## config.mk

```make
export PLATFORM = ihp-sg13g2
export DESIGN_NAME = vend_change
export DESIGN_NICKNAME = d
export VERILOG_FILES = /design/src/rtl/vend_change.sv
export SDC_FILE = /design/constraint.sdc
export NUM_CORES = 1
export LEC_CHECK = 0
export ABC_AREA = 1
export BUFFER_PORTS_ARGS = -buffer_cell sg13g2_buf_2
export CAP_MARGIN = 30
export CORE_AREA = 35 35 98 101
export CTS_CLUSTER_SIZE = 6
export DETAILED_ROUTE_END_ITERATION = 8
export DIE_AREA = 0 0 133 136
export PLACE_DENSITY = 0.51
export SLEW_MARGIN = 5
export SYNTH_ARGS = -nofsm -noshare
export SYNTH_HDL_FRONTEND = slang
export SYNTH_SLANG_ARGS = --single-unit
```

## constraint.sdc

```tcl
create_clock -name clk -period 1.6 [get_ports clk]
set_clock_uncertainty 0.05 [all_clocks]
set_input_delay 0 -clock clk [delete_from_list [all_inputs] [get_ports clk]]
set_output_delay 0 -clock clk [all_outputs]
set_load 0.01 [all_outputs]
```

## src/rtl/vend_change.sv

```systemverilog
// Coin-operated vending controller: banks nickels/dimes/quarters, vends once
// credit reaches PRICE, then pays any overpayment back one nickel per cycle.
//
// state   | meaning
// COLLECT | idle, accepting coins and cancel requests
// VEND    | one-cycle vend pulse; change (if any) follows
// CHANGE  | returning one nickel per cycle until chg_cnt is exhausted
module vend_change #(
  parameter int PRICE    = 6,
  parameter int CREDIT_W = 4
) (
  input  logic                clk,
  input  logic                reset,
  input  logic                n,
  input  logic                d,
  input  logic                q,
  input  logic                cancel,
  output logic                y,
  output logic                chg_n,
  output logic                coin_rej,
  output logic                busy,
  output logic [CREDIT_W-1:0] credit
);

  typedef enum logic [1:0] {COLLECT, VEND, CHANGE} state_t;

  localparam logic [CREDIT_W:0] PRICE_W = (CREDIT_W+1)'(PRICE);

  state_t              state_q,    state_d;
  logic [CREDIT_W-1:0] credit_q,   credit_d;
  logic [CREDIT_W-1:0] chg_cnt_q,  chg_cnt_d;
  logic                coin_rej_q, coin_rej_d;

  logic [1:0]          coin_num;
  logic                any_coin;
  logic                valid_coin;
  logic [CREDIT_W:0]   coin_val;
  logic [CREDIT_W:0]   sum;
  logic [CREDIT_W-1:0] overpay;

  assign coin_num   = {1'b0, n} + {1'b0, d} + {1'b0, q};
  assign any_coin   = n | d | q;
  assign valid_coin = (coin_num == 2'd1);

  always_comb begin
    coin_val = '0;
    if (n)      coin_val = (CREDIT_W+1)'(1);
    else if (d) coin_val = (CREDIT_W+1)'(2);
    else if (q) coin_val = (CREDIT_W+1)'(5);
  end

  // One extra bit keeps credit+coin from wrapping before the price compare.
  assign sum     = {1'b0, credit_q} + coin_val;
  assign overpay = sum[CREDIT_W-1:0] - PRICE_W[CREDIT_W-1:0];

  always_comb begin
    state_d    = state_q;
    credit_d   = credit_q;
    chg_cnt_d  = chg_cnt_q;
    coin_rej_d = 1'b0;
    case (state_q)
      COLLECT: begin
        if (cancel) begin
          coin_rej_d = any_coin;
          if (credit_q != '0) begin
            chg_cnt_d = credit_q;
            credit_d  = '0;
            state_d   = CHANGE;
          end
        end else if (valid_coin) begin
          if (sum >= PRICE_W) begin
            state_d   = VEND;
            credit_d  = '0;
            chg_cnt_d = overpay;
          end else begin
            credit_d = sum[CREDIT_W-1:0];
          end
        end else begin
          coin_rej_d = any_coin;
        end
      end
      VEND: begin
        coin_rej_d = any_coin;
        state_d    = (chg_cnt_q != '0) ? CHANGE : COLLECT;
      end
      CHANGE: begin
        coin_rej_d = any_coin;
        chg_cnt_d  = chg_cnt_q - CREDIT_W'(1);
        if (chg_cnt_q == CREDIT_W'(1)) state_d = COLLECT;
      end
      default: state_d = COLLECT;
    endcase
  end

  always_ff @(posedge clk or negedge reset) begin
    if (!reset) begin
      state_q    <= COLLECT;
      credit_q   <= '0;
      chg_cnt_q  <= '0;
      coin_rej_q <= 1'b0;
    end else begin
      state_q    <= state_d;
      credit_q   <= credit_d;
      chg_cnt_q  <= chg_cnt_d;
      coin_rej_q <= coin_rej_d;
    end
  end

  assign y        = (state_q == VEND);
  assign chg_n    = (state_q == CHANGE);
  assign busy     = (state_q != COLLECT);
  assign coin_rej = coin_rej_q;
  assign credit   = credit_q;

endmodule
```

==> impl_metrics.csv, run 1 <==
group,metric,value,unit
layout,ff_latch_area,490,µm²
sta,slew_violations,0,
global_route,grtUsageTotal,2.22,%
die,die_area,18100,µm²
layout,design_area,1520,µm²
layout,drive_gt1_share,19.8,%
clock_network,clk_latency,160,ps
die,die_w,133,µm
pwr,vdd_drop_max,3830,µV
synth,ys_ff_latch,10,
setup_path,reg2reg_depth,10,
route,totalWireLength,2780,µm
layout,fillers,255,
setup_path,cp.arrival,1350,ps
setup_path,worstPathRequired,1600,ps
clock_network,cts_made_buffers,3,
global_route,grt_max_degree,8,
synth,synthCells,115,
pwr,p_per_area,763,nW/µm²
die,initial_core_util,35.9,%
die,rows,16,
synth,ys_warn_count,1,
run,cap_viol_max_count,0,
sta,whs,36.4,ps
synth,synth.most_common_cell,"nand2_1",
die,num_tap_cells,0,
sta,worst_slack,256,ps
synth,syn_nets,121,
layout,final_cells,131,
clock_network,clkTransAtPathRegs,60,ps
clock_network,cts_max_path_buffers,2,
setup_path,crit_start,"credit[0]",
sta,setup_viol,0,
sta,finalCritPeriodShare,84.0,%
global_route,grt_overflow,0,
layout,multi_input_area,728,µm²
synth,synth_top_area_share,35.9,%
placement,place_area,1480,µm²
clock_network,cts_num_sinks,10,
synth,netlist_area,1370,µm²
synth,yosys-top-cells-area,"dfrbpq_1, nand2_1, nand3_1",
layout,synthToLayoutAreaGrowth,11.2,%
placement,port_buffers,12,
route,drt_pass1_iterations,4,
placement,place.gp.congestion,0.473,
clock_network,post_cts_resized,0,
sta,worstMarginPinSlew,295,ps
sta,max_slew_margin,88.2,%
min_path,hold_class,"in2reg",
synth,synthFlopType,"dfrbpq_1",
layout,antenna_cells,0,
route,drtIter0Drc,28,
route,route.metal4.wl,42,µm
sta,drv_fanout,0,
die,core-area,3800,µm²
sta,rsz0062_at_grt,"false",
synth,seq_area_frac_synth,35.9,%
layout,final_nets,139,
route,vias,745,
die,fp.dieH,136,µm
setup_path,critPathKind,"reg2reg",
clock_network,cts_tree,"done",
clock_network,clockRootBuffer,"buf_2",
synth,yosysTopAreaCell,"dfrbpq_1",
placement,place_inst,127,
placement,pre_cts_slack,286,ps
setup_path,endpoint_kind,"flip-flop",
setup_path,path_max_fanout,5,
sta,hold_violations,0,
synth,synth_common_cells,"nand2_1, inv_1, nand3_1",
setup_path,timing.rr.end,"chg_cnt_q[2]",
route,wl_metal3,1400,µm
die,io_pins,14,
pwr,p_leak,147,nW
global_route,grt_pass1_vias,770,
synth,avgSynthCellArea,11.9,µm²
global_route,grt_pass1_wl,4460,µm
route,avgRoutedWirePerCell,21.3,µm
clock_network,htreeDepth,1,
setup_path,start_kind,"flip-flop",
sta,fmax,744,MHz
route,ant_nets,0,
setup_path,endpoint,"chg_cnt_q[2]",
sta,period_minus_slack,1340,ps
global_route,antenna_found_initial,0,
route,wl_metal2,1350,µm
setup_path,timing.rr.start,"credit[0]",
synth,netlist-cell-type-count,24,
route,via_per_inst,5.69,
outcome,run_status,"finished, final reports clean",
placement,dp_hpwl,2340,µm
setup_path,reg2reg_slack,260,ps
route,drc,0,
sta,tns,0,ps
placed cells by master, fill, tap and decap left out:
cell	netlist	routed
a21o_1	1	1
a21oi_1	7	7
a21oi_2	1	1
a22oi_1	2	2
buf_1	1	1
buf_2	0	15
dfrbpq_1	10	10
dlygate4sd3_1	0	1
inv_1	18	18
inv_2	1	1
inv_4	1	1
inv_8	1	1
nand2_1	24	24
nand2_2	5	5
nand2b_1	1	1
nand2b_2	1	1
nand3_1	15	15
nand4_1	2	2
nor2_1	9	9
nor2_2	1	1
nor2b_1	1	1
nor3_1	2	2
o21ai_1	8	8
tielo	1	1
xnor2_1	1	1
xor2_1	1	1
power breakdown:
| part | switching (W) | total [W] | internal (W) |
|---|---|---|---|
| Sequential | 0.0000576 | 0.000544 | 0.000486 |
| Clock | 0.0000552 | 0.0000928 | 0.0000374 |
| Combinational | 0.000318 | 0.000523 | 0.000205 |
state kept, by name (all words and copies together), names as in the netlist:
name / flops
chg_cnt_q: 4
coin_rej: 1
credit: 3
state_q: 2
worst max-delay path, stage by stage, from the launching register on:
cell	delay (ps)
dfrbpq_1	240
inv_1	70
a21oi_2	100
xor2_1	220
nand3_1	150
nand3_1	80
nand2_2	70
nand2_2	60
nand2_2	80
nand2_1	40
nand2_1	50
kinds of logic after synthesis:
family	count (synthesis)	synth area share, %
other cells	1	0.531
xor+xnor	2	2.12
simple gates	61	37.6
compound gates	19	13.5
buf+inv	22	10.4
flops	10	35.9
worst min path at each step:
stage	from	end	slack, ps	depth (start not counted)
after CTS	cancel	state_q[0]	30	4
after global placement	reset	credit[1]	170	1
after floorplan	reset	chg_cnt_q[0]	50	0
after detailed placement	reset	credit[1]	170	1
after global routing	cancel	state_q[0]	50	4
final	cancel	state_q[0]	40	4
area by class of cell:
type                       count  share of cell area, %
timing repair buffer          14                   8.72
inverter                      21                   8.84
tie                            1                  0.478
multi-input combinational     82                   47.9
clock buffer                   3                   1.79
sequential                    10                   32.3
layer usage:
metal | vias up | GRT usage [%] | part of all wire [%]
Metal1 | 407 | - | -
Metal2 | 334 | 5.02 | 48
Metal3 | 4 | 3.97 | 50
Metal4 | 0 | 0 | 1.5
Metal5 | - | 0 | 0
through the flow:
stage	power [W]	util [%]
4_1_cts	0.00117	39.9
6_report	0.00116	39.9
3_3_place_gp	0.00109	38.8
3_5_place_dp	0.00108	38.8
5_1_grt	0.00125	39.9
2_1_floorplan	0.000917	-
repair_timing:
| item | in CTS | in global routing |
|---|---|---|
| setup buffers | 0 | 0 |
| hold buffers | 1 | 0 |
| endpoints found under the hold margin | 3 | 0 |
No activity file was read; power rests on OpenSTA's default activity.
==> run 2, diff against run 1 <==
Clock period 1.6 ns to 1.3 ns, I/O delays scaled along.
==> run 2 against run 1 <==
Effect of this change: cell count is 6.1% higher; design area is 4.7% higher; sequential cell count stayed put; first-iteration DRC count is 14% higher; total power is 28% higher; register-to-register slack worse by 180 ps; combinational power is 35% higher; clock power is 26% higher; wire length is 2.6% higher; via count is 2.8% higher; count of clock-buffer cells in the layout stayed put; critical path type unchanged.
==> impl_metrics.csv, run 2 (same netlist as run 1, synthesis figures left out) <==
group,metric,value,unit
die,core-area,3800,µm²
global_route,antenna_found_initial,0,
sta,drv_fanout,0,
sta,slew_violations,0,
global_route,use_metal3,4.03,%
global_route,grt_pass1_vias,764,
global_route,grt_overflow,0,
clock_network,clk_latency,170,ps
layout,final_util,41.8,%
setup_path,timing.rr.start,"credit[1]",
die,io_pins,14,
min_path,hold_class,"in2reg",
layout,largest-register,"chg_cnt_q",
sta,max_slew_margin,89.9,%
die,num_tap_cells,0,
route,drc,0,
route,vias,766,
setup_path,worstPathRequired,1300,ps
layout,final_cell_mix,"nand2_1, inv_1, nand3_1, buf_2",
layout,design_area,1590,µm²
route,via_per_inst,5.51,
die,die_area,18100,µm²
die,rows,16,
global_route,grt_pass1_wl,4570,µm
clock_network,htreeDepth,1,
min_path,hp-start,"cancel",
setup_path,path_max_fanout,5,
die,initial_core_util,35.9,%
setup_path,cp.arrival,1230,ps
pwr,p_per_area,935,nW/µm²
die,fp.dieH,136,µm
route,ant_nets,0,
global_route,grt_max_degree,9,
setup_path,reg2reg_depth,10,
clock_network,cts_max_path_buffers,2,
layout,drive_gt1_share,22.3,%
placement,place_area,1490,µm²
layout,fillers,258,
die,die_w,133,µm
global_route,busiest_layer,"Metal2",
setup_path,critPathKind,"reg2reg",
sta,period_minus_slack,1220,ps
placement,place.gp.congestion,0.473,
clock_network,cts_made_buffers,3,
route,totalWireLength,2860,µm
placement,place_inst,129,
clock_network,clkTransAtPathRegs,70,ps
global_route,groute.layer.metal4.usage,0,%
clock_network,cts_num_sinks,10,
sta,rsz0062_at_grt,"true",
pwr,p_leak,141,nW
placement,dp_hpwl,2290,µm
setup_path,start_kind,"flip-flop",
sta,finalCritPeriodShare,94.1,%
clock_network,clockRootBuffer,"buf_2",
sta,fmax,818,MHz
global_route,grtUsageTotal,2.24,%
route,avgRoutedWirePerCell,20.5,µm
pwr,vdd_drop_max,8650,µV
layout,largest_register_ffs,4,
sta,hold_violations,0,
clock_network,cts_tree,"done",
outcome,run_status,"finished, final reports clean",
sta,setup_viol,0,
route,drtIter0Drc,32,
global_route,use_metal2,5.02,%
layout,antenna_cells,0,
route,drt_pass1_iterations,4,
placement,port_buffers,12,
layout,synthToLayoutAreaGrowth,16.3,%
min_path,hold_path_end,"state_q[0]",
setup_path,timing.rr.end,"chg_cnt_q[2]",
setup_path,endpoint_kind,"flip-flop",
layout,final_common_cell,"nand2_1",
min_path,whs_path_depth,4,
layout,final_nets,147,
sta,worstMarginPinSlew,254,ps
run,cap_viol_max_count,0,
setup_path,reg2reg_slack,80,ps
layout,final_cells,139,
## run 2: cell type report
| class | count | area (µm²) | share of cell area, % |
|---|---|---|---|
| Sequential cell | 10 | 494 | 31.1 |
| Timing Repair Buffer | 22 | 191 | 12.0 |
| Clock buffer | 3 | 27.2 | 1.71 |
| Tie cell | 1 | 7.26 | 0.457 |
| Inverter | 21 | 136 | 8.56 |
| Multi-Input combinational cell | 82 | 735 | 46.2 |
## run 2: power by group
part	switching (W)	internal (W)	total, W
combinational	0.000422	0.000286	0.000708
sequential	0.0000599	0.000602	0.000661
clock	0.0000712	0.0000462	0.000117
## run 2: critical path, stage by stage (launching register included)
cell and delay (ps):
dfrbpq_2 210, xnor2_1 110, buf_1 100, xor2_1 130, nand3_1 120, nand3_1 90
nand2_2 60, nand2_2 60, nand2_2 80, nand2_1 50, nand2_1 50
## run 2: per-layer routing
metal	up-vias	routed length [µm]
Metal5	-	0
Metal1	424	-
Metal4	0	31
Metal2	332	1420
Metal3	10	1400
## run 2: repair_timing
item	CTS	global route
resized for setup	0	5
hold endpoints to repair	2	0
pin swaps	1	2
endpoints found under the setup margin	4	5
setup buffers	1	5
hold buffers	1	0
## run 2: worst max path at each step
stage	from	slack [ps]	cells after the start	end
floorplan	credit[0]	140	10	chg_cnt_q[3]
global placement	credit[2]	50	11	chg_cnt_q[3]
detailed placement	credit[2]	40	11	chg_cnt_q[2]
CTS	credit[1]	50	11	chg_cnt_q[2]
global route	credit[1]	-20	10	chg_cnt_q[2]
finish	credit[1]	80	10	chg_cnt_q[2]
## run 2: metrics by stage
stage | worst slack [ps] | hold WS, ps | total power [W] | setup TNS [ps]
floorplan | 135 | 47.0 | 0.00113 | 0
global placement | 47.1 | 141 | 0.00135 | 0
global route | -21.0 | 35.8 | 0.00161 | -49.1
CTS | 52.9 | 37.3 | 0.00147 | 0
detailed placement | 40.8 | 143 | 0.00134 | 0
finish | 77.3 | 45.7 | 0.00149 | 0
==> run 3, diff against run 2 <==
Clock period 1.3 ns to 1.51 ns, I/O delays scaled along.
==> run 3 against run 2 <==
Effect of this change: worst hold slack lost 8.9 ps; global-route usage is essentially flat; die area is the same; non-clock buffer count shrank 8; count of clock-buffer cells in the layout is the same; combinational power shrank 22%; sequential power shrank 13%; sequential cell count is the same; critical path depth is the same; wire length shrank 2.5%; critical path type unchanged; highest routed layer unchanged.
==> impl_metrics.csv, run 3 (same netlist as run 1, synthesis figures left out) <==
group,metric,value,unit
route,drtIter0Drc,31,
setup_path,slowest_delay,240,ps
pwr,switching_share,37.2,%
route,drt_pass1_iterations,4,
pwr,comb_power_share,45.1,%
sta,rsz0062_at_grt,"false",
sta,worstMarginPinSlew,290,ps
setup_path,crit_slowest_cell,"dfrbpq_1",
layout,final_common_cell,"nand2_1",
clock_network,clk_latency,160,ps
setup_path,critPathKind,"reg2reg",
route,wl_metal3,1380,µm
pwr,p_int,0.000772,W
sta,slew_violations,0,
layout,largest_register_ffs,4,
sta,worst_slack,172,ps
placement,port_buffers,12,
route,totalWireLength,2780,µm
die,die_area,18100,µm²
layout,drive_gt1_share,19.8,%
pwr,p_per_area,810,nW/µm²
clock_network,cts_max_path_buffers,2,
sta,finalCritPeriodShare,88.6,%
die,initial_core_util,35.9,%
pwr,p_leak,147,nW
layout,design_area,1520,µm²
layout,largest-register,"chg_cnt_q",
clock_network,cts_num_sinks,10,
sta,whs,36.8,ps
die,rows,16,
setup_path,worstPathRequired,1510,ps
die,core-area,3800,µm²
setup_path,start_kind,"flip-flop",
route,via_per_inst,5.73,
setup_path,crit_top_cell,"nand2_2",
run,cap_viol_max_count,0,
layout,fillers,255,
clock_network,clkTransAtPathRegs,60,ps
pwr,vdd_drop_max,4080,µV
route,ant_nets,0,
clock_network,clockRootBuffer,"buf_2",
die,num_tap_cells,0,
clock_network,cts_tree,"done",
setup_path,reg2reg_slack,170,ps
route,avgRoutedWirePerCell,21.3,µm
min_path,hold_class,"in2reg",
sta,fmax,748,MHz
route,wl_metal2,1360,µm
sta,period_minus_slack,1340,ps
layout,synthToLayoutAreaGrowth,11.2,%
placement,dp_hpwl,2340,µm
setup_path,endpoint_kind,"flip-flop",
placement,place.gp.congestion,0.473,
setup_path,path_max_fanout,5,
die,io_pins,14,
outcome,run_status,"finished, final reports clean",
die,die_w,133,µm
clock_network,post_cts_resized,0,
clock_network,cts_made_buffers,3,
route,vias,751,
clock_network,postCtsSetupRepairBufs,0,
sta,drv_fanout,0,
global_route,grtUsageTotal,2.22,%
sta,tns,0,ps
sta,max_slew_margin,88.4,%
placement,pre_cts_slack,196,ps
placement,place_area,1480,µm²
layout,final_nets,139,
die,fp.dieH,136,µm
global_route,grt_overflow,0,
setup_path,cp_cell_sequence,"inv_1, a21oi_2, xor2_1, nand3_1, nand3_1, nand2_2, nand2_2, nand2_2, nand2_1, nand2_1",
global_route,grt_pass1_vias,770,
route,route.metal4.wl,45,µm
setup_path,critical_path.top_delay_family,"simple AND/OR/NAND/NOR gates",
layout,final_cell_mix,"nand2_1, inv_1, nand3_1, buf_2, dfrbpq_1",
clock_network,htreeDepth,1,
global_route,grt_pass1_wl,4460,µm
sta,setup_viol,0,
pwr,p_clk_share,8.1,%
sta,hold_violations,0,
pwr,seqPwrFrac,46.8,%
global_route,antenna_found_initial,0,
setup_path,path_buf_inv,1,
layout,antenna_cells,0,
pwr,switchingPower,0.000458,W
setup_path,cp.arrival,1340,ps
global_route,grt_max_degree,8,
route,drc,0,
## run 3: final cells by class
type / instances / area, µm² / share of cell area [%]
Multi-Input combinational cell: 82 / 728 / 47.9
Inverter: 21 / 134 / 8.84
Tie cell: 1 / 7.26 / 0.478
Timing Repair Buffer: 14 / 132 / 8.72
Sequential cell: 10 / 490 / 32.3
Clock buffer: 3 / 27.2 / 1.79
## run 3: timing repair
action / in CTS / in global routing
hold buffers: 1 / 0
setup endpoints to repair: 0 / 2
endpoints found under the hold margin: 3 / 0
## run 3: layer usage
| layer | up-vias | share of wire [%] | track usage, % |
|---|---|---|---|
| Metal4 | 0 | 1.6 | 0 |
| Metal2 | 337 | 49 | 5.02 |
| Metal5 | - | 0 | 0 |
| Metal3 | 6 | 50 | 3.97 |
| Metal1 | 408 | - | - |
## run 3: path summary, 6_finish.rpt
path                              start      endpoint  cells past startpoint
min                              cancel    state_q[0]                      4
max in group asynchronous         reset    state_q[0]                      3
max reg2reg                   credit[0]  chg_cnt_q[2]                     10
min in group asynchronous         reset     credit[1]                      2
max                           credit[0]  chg_cnt_q[2]                     10
min reg2reg                chg_cnt_q[3]  chg_cnt_q[3]                      2
## run 3: through the flow
step / utilization [%] / total power, W / cells
floorplan: - / 0.000971 / 115
global placement: 38.8 / 0.00115 / 127
detailed placement: 38.8 / 0.00114 / 127
CTS: 39.9 / 0.00124 / 131
global route: 39.9 / 0.00133 / 131
finish: 39.9 / 0.00123 / 131
## run 3: worst min-delay path, stage by stage
cell,delay (ps)
buf_2,80
nor2_1,40
inv_1,50
nor2_1,40
## run 3: power by group through the flow
| stage | sequential (W) | combinational [W] | clock [W] |
|---|---|---|---|
| after global routing | 0.000586 | 0.000632 | 0.000110 |
| after global placement | 0.000584 | 0.000569 | 0 |
| final | 0.000576 | 0.000555 | 0.0000991 |
| after detailed placement | 0.000584 | 0.000558 | 0 |
| after CTS | 0.000576 | 0.000565 | 0.000101 |
| after floorplan | 0.000577 | 0.000394 | 0 |
